<file path="src/rtl/pcie_led_status.sv">
// Front-panel status LEDs for a PCIe endpoint: heartbeat, debounced link state
// with a link-lost blink, stretched AXI activity, and a saturating link-drop counter.
module pcie_led_status #(
    parameter int CLK_HZ       = 62500000,
    parameter int HEARTBEAT_HZ = 1,
    parameter int DEBOUNCE     = 1024,
    parameter int STRETCH      = 6250000,
    parameter int BLINK        = 3125000,
    parameter int LOST_HOLD    = 62500000
) (
    input  logic       user_clk,
    input  logic       user_reset,
    input  logic       user_lnk_up,
    input  logic       axi_rx_act,
    input  logic       axi_tx_act,
    output logic [2:0] led,
    output logic [7:0] lnk_drop_cnt,
    output logic [1:0] dbg_state
);

    localparam int HB_HALF = CLK_HZ / (2 * HEARTBEAT_HZ);

    localparam int HW = (HB_HALF   > 1) ? $clog2(HB_HALF)   : 1;
    localparam int QW = (DEBOUNCE  > 1) ? $clog2(DEBOUNCE)  : 1;
    localparam int LW = (LOST_HOLD > 1) ? $clog2(LOST_HOLD) : 1;
    localparam int BW = (BLINK     > 1) ? $clog2(BLINK)     : 1;
    localparam int SW = $clog2(STRETCH + 1);

    localparam logic [HW-1:0] HB_LAST   = HW'(HB_HALF - 1);
    localparam logic [QW-1:0] Q_LAST    = QW'(DEBOUNCE - 1);
    localparam logic [LW-1:0] L_LAST    = LW'(LOST_HOLD - 1);
    localparam logic [BW-1:0] B_LAST    = BW'(BLINK - 1);
    localparam logic [SW-1:0] S_LOAD    = SW'(STRETCH);
    localparam logic [7:0]    DROP_MAX  = 8'hFF;

    typedef enum logic [1:0] {
        ST_DOWN = 2'd0,
        ST_QUAL = 2'd1,
        ST_UP   = 2'd2,
        ST_LOST = 2'd3
    } state_t;

    state_t          state;
    logic [HW-1:0]   hcnt;
    logic [QW-1:0]   qcnt;
    logic [LW-1:0]   lcnt;
    logic [BW-1:0]   bcnt;
    logic [SW-1:0]   scnt;
    logic            hb_led;
    logic            lnk_led;
    logic            blink_ph;
    logic            act;

    assign act       = axi_rx_act | axi_tx_act;
    assign led       = {(scnt != '0), lnk_led, hb_led};
    assign dbg_state = state;

    // Free-running heartbeat, independent of link state.
    always_ff @(posedge user_clk or posedge user_reset) begin
        if (user_reset) begin
            hcnt   <= '0;
            hb_led <= 1'b0;
        end else if (hcnt == HB_LAST) begin
            hcnt   <= '0;
            hb_led <= ~hb_led;
        end else begin
            hcnt <= hcnt + HW'(1);
        end
    end

    // Link FSM with its counters, the link LED, the activity stretcher and
    // the drop counter; the link LED follows the state one cycle later.
    always_ff @(posedge user_clk or posedge user_reset) begin
        if (user_reset) begin
            state        <= ST_DOWN;
            qcnt         <= '0;
            lcnt         <= '0;
            bcnt         <= '0;
            blink_ph     <= 1'b0;
            lnk_led      <= 1'b0;
            scnt         <= '0;
            lnk_drop_cnt <= '0;
        end else begin
            lnk_led <= (state == ST_UP) || ((state == ST_LOST) && blink_ph);

            if (scnt != '0) begin
                scnt <= scnt - SW'(1);
            end

            case (state)
                ST_DOWN: begin
                    if (user_lnk_up) begin
                        state <= ST_QUAL;
                        qcnt  <= '0;
                    end
                end

                ST_QUAL: begin
                    if (!user_lnk_up) begin
                        state <= ST_DOWN;
                    end else if (qcnt == Q_LAST) begin
                        state <= ST_UP;
                    end else begin
                        qcnt <= qcnt + QW'(1);
                    end
                end

                ST_UP: begin
                    if (!user_lnk_up) begin
                        // Leaving UP kills any pending activity even if a pulse arrives now.
                        state    <= ST_LOST;
                        lcnt     <= '0;
                        bcnt     <= '0;
                        blink_ph <= 1'b0;
                        scnt     <= '0;
                        if (lnk_drop_cnt != DROP_MAX) begin
                            lnk_drop_cnt <= lnk_drop_cnt + 8'd1;
                        end
                    end else if (act) begin
                        scnt <= S_LOAD;
                    end
                end

                ST_LOST: begin
                    if (user_lnk_up) begin
                        state <= ST_QUAL;
                        qcnt  <= '0;
                    end else begin
                        if (lcnt == L_LAST) begin
                            state <= ST_DOWN;
                        end else begin
                            lcnt <= lcnt + LW'(1);
                        end
                        if (bcnt == B_LAST) begin
                            bcnt     <= '0;
                            blink_ph <= ~blink_ph;
                        end else begin
                            bcnt <= bcnt + BW'(1);
                        end
                    end
                end

                default: begin
                    state <= ST_DOWN;
                end
            endcase
        end
    end

endmodule

</file>
<file path="config.mk">
export PLATFORM = ihp-sg13g2
export DESIGN_NAME = pcie_led_status
export DESIGN_NICKNAME = d
export VERILOG_FILES = /design/src/rtl/pcie_led_status.sv
export SDC_FILE = /design/constraint.sdc
export NUM_CORES = 1
export LEC_CHECK = 0
export ABC_AREA = 1
export CORE_ASPECT_RATIO = 1.1
export CORE_MARGIN = 20
export CORE_UTILIZATION = 38
export CTS_CLUSTER_DIAMETER = 80
export DETAILED_ROUTE_END_ITERATION = 10
export DONT_BUFFER_PORTS = 1
export GPL_TIMING_DRIVEN = 0
export SETUP_SLACK_MARGIN = 0.3
export SYNTH_ARGS = -nofsm -noshare
export SYNTH_HDL_FRONTEND = slang
export SYNTH_SLANG_ARGS = --single-unit
</file>
<file path="constraint.sdc">
create_clock -name user_clk -period 4.5 [get_ports user_clk]
set_input_delay 0.675 -clock user_clk [delete_from_list [all_inputs] [get_ports user_clk]]
set_output_delay 0.675 -clock user_clk [all_outputs]
set_load 0.01 [all_outputs]
</file>
==> results of run 1 <==
## worst max-delay path by stage
stage                                      to  slack (ns)
final                                  led[2]        1.61
after global routing                   led[2]        1.38
after CTS                              led[2]        1.61
after detailed placement               led[2]        2.00
after global placement      hcnt[1]$_DFF_PP0_        0.78
after floorplan           bcnt[0]$_DFFE_PP0P_        1.58
## logic make-up (layout without fill, tap and decap cells)
logic type,after synthesis,count (layout),synth area share (%)
AO/OA/AOI/OAI,75,75,6.496
XOR/XNOR,27,27,3.702
buffers and inverters,123,212,6.839
flip-flops,119,119,55.07
AND/OR/NAND/NOR,337,337,27.89
## critical path, delay by kind of cell (launching register included)
family | cells | cell delay [ns]
DFF | 1 | 0.20
and+or+nand+nor | 8 | 1.35
buffers and inverters | 2 | 0.29
## cell usage after synthesis, drive strengths merged, types with 5 or more instances
cell	n	area (um^2)
nand3	28	254.0
xor2	8	116.1
xnor2	19	275.8
a21oi	43	390.1
nand2b	9	87.09
nor4	11	119.8
nand2	87	642.3
dfrbpq	119	5830
inv	109	595.1
and2	5	45.36
buf	14	128.8
nor2b	18	166.9
nor2	84	656.8
nor3	69	684.0
o21ai	29	263.1
nand4	21	228.6
## layer usage
layer / vias up / global-route usage (%)
Metal1: 2481 / -
Metal4: 0 / 0
Metal3: 38 / 8.719
Metal5: - / 0
Metal2: 2032 / 13.62
## state kept, by name (all words and copies together) (netlist names)
signal and cells:
lnk_led 1, lnk_drop_cnt 8, hb_led 1, lcnt 26, hcnt 25, blink_ph 1, bcnt 22, qcnt 10
scnt 23, dbg_state 2
## metrics by stage
| stage | setup slack, ns | power, mW | hold slack, ns |
|---|---|---|---|
| after global routing | 1.380 | 3.838 | 0.2894 |
| after global placement | 0.7843 | 2.213 | 0.2639 |
| after floorplan | 1.578 | 2.111 | 0.2538 |
| after detailed placement | 1.998 | 2.228 | 0.2662 |
| after CTS | 1.612 | 3.704 | 0.2806 |
| final | 1.612 | 3.681 | 0.2751 |
## layout make-up
cell class / instances / area, um^2
plain buffers: 14 / 128.8
clock buffers: 49 / 1504
clock inverters: 9 / 48.99
fillers: 1597 / 14660
inverters: 109 / 595.1
multi-input cells: 439 / 4032
flip-flops and latches: 119 / 5830
repair buffers: 31 / 225.0
## report_power, final
group	total, mW	internal (mW)	switching, mW
sequential	1.77	1.68	0.0878
clock	1.47	1.06	0.409
combinational	0.447	0.178	0.269
total	3.68	2.91	0.766
==> results_dict.tcl, run 1 <==
set metrics [dict create \
    p_per_area_mw_per_mm2 297.7 \
    cap_viol_max_count 0 \
    drc_errors 0 \
    dpl_cell_area_mm2 0.01081 \
    min_path_cells 1 \
    worst_pin_slew_ns 0.3279 \
    fin_worst_skew_ns 0.009354 \
    ys_types 31 \
    hold_path_end "hcnt[1]$_DFF_PP0_" \
    wl_metal2_mm 9.070 \
    drt_first_pass_iters 4 \
    final_util_pct 45.75 \
    min_period_ns 2.888 \
    slew_headroom_pct 86.92 \
    routed_wirelength_mm 16.41 \
    grt_usage_pct 5.447 \
    timing.rr.end "scnt[7]$_DFF_PP0_" \
    io_buffers 0 \
    ff2ff_path_depth 12 \
    violations "fanout limit" \
    wl_per_cell_um 21.32 \
    cpPeakStageDelay_ns 0.26 \
    rsz0062_at_grt "false" \
    min_from "hcnt[1]$_DFF_PP0_" \
    area_growth_pct 16.80 \
    grt_overflow 0 \
    drv_fanout 1 \
    seq_area_frac_synth_pct 55.07 \
    crit_start "scnt[0]$_DFF_PP0_" \
    dp_hpwl_mm 11.89 \
    clk_latency_ns 0.37 \
    crit_type "reg -> out" \
    nets 768 \
    layout_commonest_cell "dfrbpq_1" \
    crit_fanout 8 \
    top_layer "Metal4" \
    die_w_um 199.1 \
    setup_viol 0 \
    fin_area_mm2 0.01236 \
    fin_tns_setup_ns 0 \
    drv_slew 0 \
    cts_made_buffers 49 \
    status "finished, violations left" \
    dp.cells 712 \
    drt_iter0_drc 200 \
    synthCells 681 \
    wl_metal3_mm 7.180 \
    start_util_pct 39.17 \
    fin_cells 770 \
    gp_congestion 0.4744 \
    ys_seq_elements 119 \
    final_cell_mix "119 x dfrbpq_1, 117 x inv_1, 84 x nand2_1" \
    synth-main-ff-cell "dfrbpq_1" \
    slowest_stage "nand4_1" \
    die-area_mm2 0.04282 \
    p_leak_nw 987.9 \
    cts_hold_buf 0 \
    startpoint_type "flop" \
    hold_viol_final 0 \
    worst_hold_path_type "reg -> reg" \
    grt_pass1_wl_mm 27.50 \
    required_ns 3.83 \
    crit_arrival_ns 2.21 \
    cts_root_buf "buf_8" \
    syn_nets 686 \
    crit_path_end_kind "output pin" \
    post-route-period-util_pct 64.18 \
    yosysWarningCount 1 \
    max_freq_mhz 346.2 \
    via_per_inst 5.910 \
    timing.rr.start "scnt[0]$_DFF_PP0_" \
    htreeDepth 5 \
    grt_pass1_vias 4652 \
    drive_gt1_share_pct 10.39 \
    antenna_found_initial 0 \
    io_pins 18 \
    taps 0 \
    syn_avg_cell_area_um2 15.54 \
    ant_nets 0 \
    path_cells "nor2_2 -> nand4_1 -> nor3_2 -> nand3_1 -> nor3_2 -> nand3_1 -> nor3_2 -> nand3_1 -> buf_4 -> buf_1" \
    wl_metal4_um 162 \
    antenna_cells 0 \
    r2r_slack_ns 2.31 \
    rows 45 \
    cts_setup_buffers 0 \
    postCtsResizedCells 0 \
    dieHeight_um 215.0 \
    ir_worst_vdd_v 0.005340 \
    clock_sinks 119 \
    cts_tree "built" \
    clkTransAtPathRegs_ns 0.02 \
    vias 4551 \
    core-area_mm2 0.02703 \
    grt_max_degree 17 \
    clockBufferDepth 3 \
    syn_area_mm2 0.01059 \
]
No activity file was read; power rests on OpenSTA's default activity.
==> inputs of run 2 (changes only) <==
==> constraint.sdc (replaced) <==
create_clock -name user_clk -period 2.6 [get_ports user_clk]
set_input_delay 0.39 -clock user_clk [delete_from_list [all_inputs] [get_ports user_clk]]
set_output_delay 0.39 -clock user_clk [all_outputs]
set_load 0.01 [all_outputs]
==> run 2 against run 1 <==
Net effect:
- the flow still finishes with violations (fanout limit)
- cell count rose by 2.6%
- via count rose by 1.7%
- first-iteration DRC count rose by 7.0%
- combinational power rose by 79%
- clock-buffer cell count did not move
- clock skew rose by 0.0058 ns
- critical path depth rose by 13
- worst hold slack got worse by 0.13 ns
- critical path type is now reg -> reg
- critical endpoint is now scnt[11]$_DFF_PP0_
- largest cell class unchanged
- largest power group unchanged
==> results_dict.tcl, run 2 (synthesized netlist as in run 1, its figures left out) <==
set metrics [dict create \
    nets 788 \
    path_common_cell "buf_1" \
    gp_congestion 0.4884 \
    cts_hold_buf 0 \
    largest_registers "lcnt x26, hcnt x25, scnt x23" \
    p_leak_nw 981.0 \
    timing.rr.end "scnt[11]$_DFF_PP0_" \
    cpPeakStageDelay_ns 0.20 \
    grt_usage_pct 5.528 \
    clock_sinks 119 \
    startpoint_type "flop" \
    rsz0062_at_grt "true" \
    grt_pass1_vias 4719 \
    hold_viol_final 0 \
    largest_register "lcnt" \
    fin_worst_skew_ns 0.01514 \
    crit_arrival_ns 2.48 \
    htreeDepth 5 \
    ff2ff_path_depth 23 \
    worst_hold_path_type "in -> reg" \
    cap_viol_max_count 0 \
    dp_hpwl_mm 11.98 \
    die-area_mm2 0.04282 \
    drv_slew 0 \
    io_pins 18 \
    via_per_inst 5.861 \
    area_growth_pct 18.32 \
    dpl_cell_area_mm2 0.01081 \
    fin_area_mm2 0.01252 \
    vias 4630 \
    crit_type "reg -> reg" \
    drt_iter0_drc 214 \
    timing.rr.start "scnt[0]$_DFF_PP0_" \
    r2r_slack_ns 0.37 \
    final_cell_mix "119 x dfrbpq_1, 116 x inv_1, 84 x nand2_1" \
    drive_gt1_share_pct 10.51 \
    routed_wirelength_mm 16.82 \
    hold_path_end "scnt[4]$_DFF_PP0_" \
    post-route-period-util_pct 85.65 \
    grt_pass1_wl_mm 27.60 \
    cts_root_buf "buf_8" \
    wl_metal4_um 305 \
    fillers 1574 \
    rows 45 \
    drt_first_pass_iters 7 \
    ir_worst_vdd_v 0.007493 \
    p_per_area_mw_per_mm2 511.1 \
    cts_made_buffers 49 \
    ant_nets 0 \
    violations "fanout limit" \
    wl_metal2_mm 9.034 \
    total_power_mw 6.401 \
    drc_errors 0 \
    slowest_stage "dfrbpq_1" \
    final_util_pct 46.34 \
    crit_path_end_kind "flop" \
    drv_fanout 1 \
    grt_overflow 0 \
    largest_reg_flops 26 \
    max_freq_mhz 449.1 \
    wl_per_cell_um 21.29 \
    layout_commonest_cell "dfrbpq_1" \
    clockBufferDepth 3 \
    cts_tree "built" \
    die_w_um 199.1 \
    antenna_found_initial 0 \
    worst_pin_slew_ns 0.2964 \
    status "finished, violations left" \
    setup_viol 0 \
    required_ns 2.85 \
    slew_headroom_pct 88.18 \
    min_from "user_lnk_up" \
    clk_latency_ns 0.37 \
    wl_metal3_mm 7.481 \
    antenna_cells 0 \
    min_period_ns 2.227 \
    dieHeight_um 215.0 \
    io_buffers 0 \
    hold_slack_ns 0.1435 \
    grt_max_degree 17 \
    core-area_mm2 0.02703 \
    start_util_pct 39.17 \
    fin_tns_setup_ns 0 \
    clkTransAtPathRegs_ns 0.02 \
    min_path_cells 2 \
    crit_fanout 3 \
    taps 0 \
    path_cells "nor2_2 -> nand4_1 -> nor3_2 -> nand3_1 -> nor3_2 -> buf_1 -> buf_1 -> buf_1 -> buf_1 -> buf_1 -> buf_1 -> buf_1 -> buf_1 -> buf_1 -> buf_1 -> buf_1 -> buf_1 -> buf_1 -> buf_1 -> buf_1 -> xnor2_1 -> nand3_1 -> nand2_1" \
]
==> run 2: changes by cell type in the layout (fill, tap and decap cells not counted), sizes merged <==
cell	delta
buf	+20
==> run 2: layout make-up <==
type	instances	area (um^2)	area share (%)
inverter	109	596.9	4.766
multi-input combinational	439	4039	32.25
timing repair buffer	51	377.4	3.013
clock inverter	9	48.99	0.3911
sequential	119	5830	46.55
clock buffer	49	1504	12.01
buffer	14	128.8	1.029
==> run 2: layer usage <==
layer / global-route usage, % / share of wire [%] / vias up
Metal1: - / - / 2527
Metal2: 13.59 / 54 / 2047
Metal3: 9.027 / 44 / 56
Metal4: 0 / 1.8 / 0
Metal5: 0 / 0 / -
==> run 2: worst max-delay path by stage <==
stage	start	cells after the start	slack, ns	end
2_1_floorplan	scnt[0]$_DFF_PP0_	9	0.79	led[2]
3_3_place_gp	user_reset	1	0.53	qcnt[4]$_DFFE_PP0P_
3_5_place_dp	scnt[0]$_DFF_PP0_	10	0.39	led[2]
4_1_cts	scnt[0]$_DFF_PP0_	10	0.30	led[2]
5_1_grt	scnt[0]$_DFF_PP0_	23	0.19	scnt[11]$_DFF_PP0_
6_report	scnt[0]$_DFF_PP0_	23	0.37	scnt[11]$_DFF_PP0_
==> run 2: what timing repair did <==
| action | CTS | global route |
|---|---|---|
| gates resized for setup | 1 | 2 |
| setup buffers | 3 | 17 |
| endpoints found under the setup margin | 1 | 2 |
| pin swaps | 3 | 8 |
==> run 2: where the power goes <==
| group | switching (mW) | internal [mW] | total [mW] |
|---|---|---|---|
| Combinational | 0.475 | 0.323 | 0.798 |
| Clock | 0.717 | 1.83 | 2.55 |
| Sequential | 0.150 | 2.91 | 3.06 |
==> run 2: metrics by stage <==
stage | worst slack [ns] | std cells
CTS | 0.3038 | 773
finish | 0.3731 | 790
global placement | 0.5296 | 681
detailed placement | 0.3875 | 712
global route | 0.1900 | 790
floorplan | 0.7877 | 681
==> run 2: worst max-delay path: cells and delay by family (launching register included) <==
family | cells | cell delay [ns]
buffers and inverters | 15 | 1.06
and+or+nand+nor | 7 | 0.77
DFF | 1 | 0.20
xor gates and xnor gates | 1 | 0.08
==> inputs of run 3 (changes only) <==
==> constraint.sdc (replaced) <==
create_clock -name user_clk -period 1.95 [get_ports user_clk]
set_input_delay 0.2925 -clock user_clk [delete_from_list [all_inputs] [get_ports user_clk]]
set_output_delay 0.2925 -clock user_clk [all_outputs]
set_load 0.01 [all_outputs]
==> run 3 against run 2 <==
Net effect:
- the flow finishes with violations (fanout limit, setup timing)
- die area did not move
- first-iteration DRC count fell by 10%
- clock power rose by 33%
- flip-flop and latch count did not move
- non-clock buffer count rose by 58
- design area rose by 5.7%
- utilization rose by 2.6 points
- critical path type is now reg -> out
==> results_dict.tcl, run 3 (synthesized netlist as in run 1, its figures left out) <==
set metrics [dict create \
    sw_frac_of_total_pct 21.31 \
    gp_congestion 0.4793 \
    setup_viol 10 \
    hold_viol_final 0 \
    power_switching_mw 1.873 \
    area_growth_pct 25.03 \
    crit_arrival_ns 1.85 \
    final_cell_mix "114 x dfrbpq_1, 109 x inv_1, 102 x buf_1" \
    grt_pass1_vias 4863 \
    drv_fanout 1 \
    drv_slew 0 \
    wl_metal3_mm 7.720 \
    cp_num_buf_inv 5 \
    final_util_pct 48.97 \
    cpPeakStageDelay_ns 0.18 \
    crit_path_end_kind "output pin" \
    drt_iter0_drc 192 \
    rsz0062_at_grt "true" \
    htreeDepth 5 \
    io_pins 18 \
    setup_slack_ns -0.1958 \
    antenna_cells 0 \
    pwr-share-comb_pct 14.9 \
    cts_root_buf "buf_8" \
    fin_worst_skew_ns 0.003406 \
    status "finished, violations left" \
    ant_nets 0 \
    dp.cells 711 \
    cts_hold_buf 0 \
    max_freq_mhz 466.0 \
    vias 4943 \
    min_from "user_lnk_up" \
    clock_sinks 119 \
    fin_cells 848 \
    cap_viol_max_count 0 \
    path_delay_family "simple AND/OR/NAND/NOR gates" \
    timing.rr.start "scnt[1]$_DFF_PP0_" \
    dieHeight_um 215.0 \
    p_per_area_mw_per_mm2 664.1 \
    startpoint_type "flop" \
    nets 846 \
    largest_reg_flops 26 \
    min_path_cells 2 \
    drt_first_pass_iters 4 \
    clk_latency_ns 0.36 \
    antenna_found_initial 0 \
    largest_registers "lcnt x26, hcnt x25, scnt x23" \
    worst_hold_path_type "in -> reg" \
    clockBufferDepth 3 \
    crit_fanout 8 \
    io_buffers 0 \
    die_w_um 199.1 \
    core-area_mm2 0.02703 \
    cts_made_buffers 49 \
    violations "fanout limit, setup timing" \
    wl_metal2_mm 9.758 \
    hold_path_end "scnt[4]$_DFF_PP0_" \
    fin_tns_setup_ns -1.389 \
    required_ns 1.66 \
    routed_wirelength_mm 17.93 \
    ff2ff_path_depth 28 \
    worst_pin_slew_ns 0.2954 \
    wl_per_cell_um 21.15 \
    drive_gt1_share_pct 16.16 \
    slew_headroom_pct 88.22 \
    start_util_pct 39.17 \
    rows 45 \
    power_frac_clock_pct 38.5 \
    fin_area_mm2 0.01323 \
    min_period_ns 2.146 \
    timing.rr.end "scnt[9]$_DFF_PP0_" \
    drc_errors 0 \
    crit_type "reg -> out" \
    path_cells "nor2_2 -> nand4_1 -> buf_2 -> nor3_2 -> nand3_1 -> buf_2 -> nor3_2 -> nand3_1 -> buf_1 -> nor3_2 -> nand3_1 -> buf_4 -> buf_2" \
    r2r_slack_ns -0.18 \
    grt_usage_pct 5.716 \
    largest_register "lcnt" \
    cts_tree "built" \
    clkTransAtPathRegs_ns 0.02 \
    via_per_inst 5.829 \
    crit_cells 13 \
    preCtsSetupSlack_ns -0.2657 \
    grt_overflow 0 \
    p_leak_nw 946.5 \
    layout_commonest_cell "dfrbpq_1" \
    grt_pass1_wl_mm 28.88 \
    grt_max_degree 17 \
    p_int_mw 6.915 \
    wl_metal4_um 452 \
    dp_hpwl_mm 11.88 \
    dpl_cell_area_mm2 0.01080 \
    post-route-period-util_pct 110.0 \
    pwr-share-seq_pct 46.6 \
    taps 0 \
    ir_worst_vdd_v 0.01438 \
    slowest_stage "dfrbpq_2" \
    die-area_mm2 0.04282 \
]
[run 3: changes by cell type in the layout (fill, tap and decap cells not counted), moves of 7 or more]
cell,before,now
inv_1,116,109
nand2_2,3,11
buf_1,60,102
nor2_1,71,63
buf_2,2,12
nand2_1,84,76
nor2_2,13,21
[run 3: power groups by stage]
stage	clock [mW]	combinational, mW	sequential (mW)
final	3.38	1.31	4.10
after CTS	3.42	1.20	4.09
after global routing	3.54	1.47	4.14
after global placement	0	0.969	4.12
after floorplan	0	0.809	4.05
after detailed placement	0	1.02	4.11
[run 3: area by class of cell]
class,count,area [um^2]
Sequential cell,119,5839
Buffer,14,128.8
Multi-Input combinational cell,439,4169
Clock buffer,49,1504
Inverter,109,616.9
Clock inverter,9,48.99
Fill cell,1538,13790
Timing Repair Buffer,109,927.2
[run 3: worst register-to-register path: cells and delay by family, from the launching register on]
family | cells | stage delay, ns
buffers and inverters | 20 | 1.32
and+or+nand+nor | 8 | 0.50
DFF | 1 | 0.18
[run 3: repair_timing]
item                       CTS  global route
setup endpoints to repair   69            59
setup buffers               52            27
resized for setup           25            37
pin swaps                   20            30
[run 3: metal layers]
layer / global-route usage [%] / part of all wire, % / vias up
Metal5: 0 / 0 / -
Metal4: 0 / 2.5 / 0
Metal3: 8.954 / 43 / 81
Metal2: 14.55 / 54 / 2204
Metal1: - / - / 2658
[run 3: per-stage QoR]
step                      power (mW)  hold slack, ns
after floorplan                4.860          0.2538
after global placement         5.085          0.2645
after detailed placement       5.134          0.2708
after CTS                      8.710         0.03153
after global routing           9.147         0.03848
final                          8.789         0.06138
[run 3: how the worst max path moves through the flow]
| stage | start | end | slack, ns |
|---|---|---|---|
| floorplan | scnt[0]$_DFF_PP0_ | led[2] | 0.24 |
| detailed placement | scnt[0]$_DFF_PP0_ | scnt[1]$_DFF_PP0_ | -0.27 |
| finish | scnt[1]$_DFF_PP0_ | led[2] | -0.20 |
| global placement | user_reset | hcnt[0]$_DFF_PP0_ | -0.04 |
| global route | scnt[1]$_DFF_PP0_ | led[2] | -0.41 |
| CTS | scnt[0]$_DFF_PP0_ | scnt[9]$_DFF_PP0_ | -0.14 |
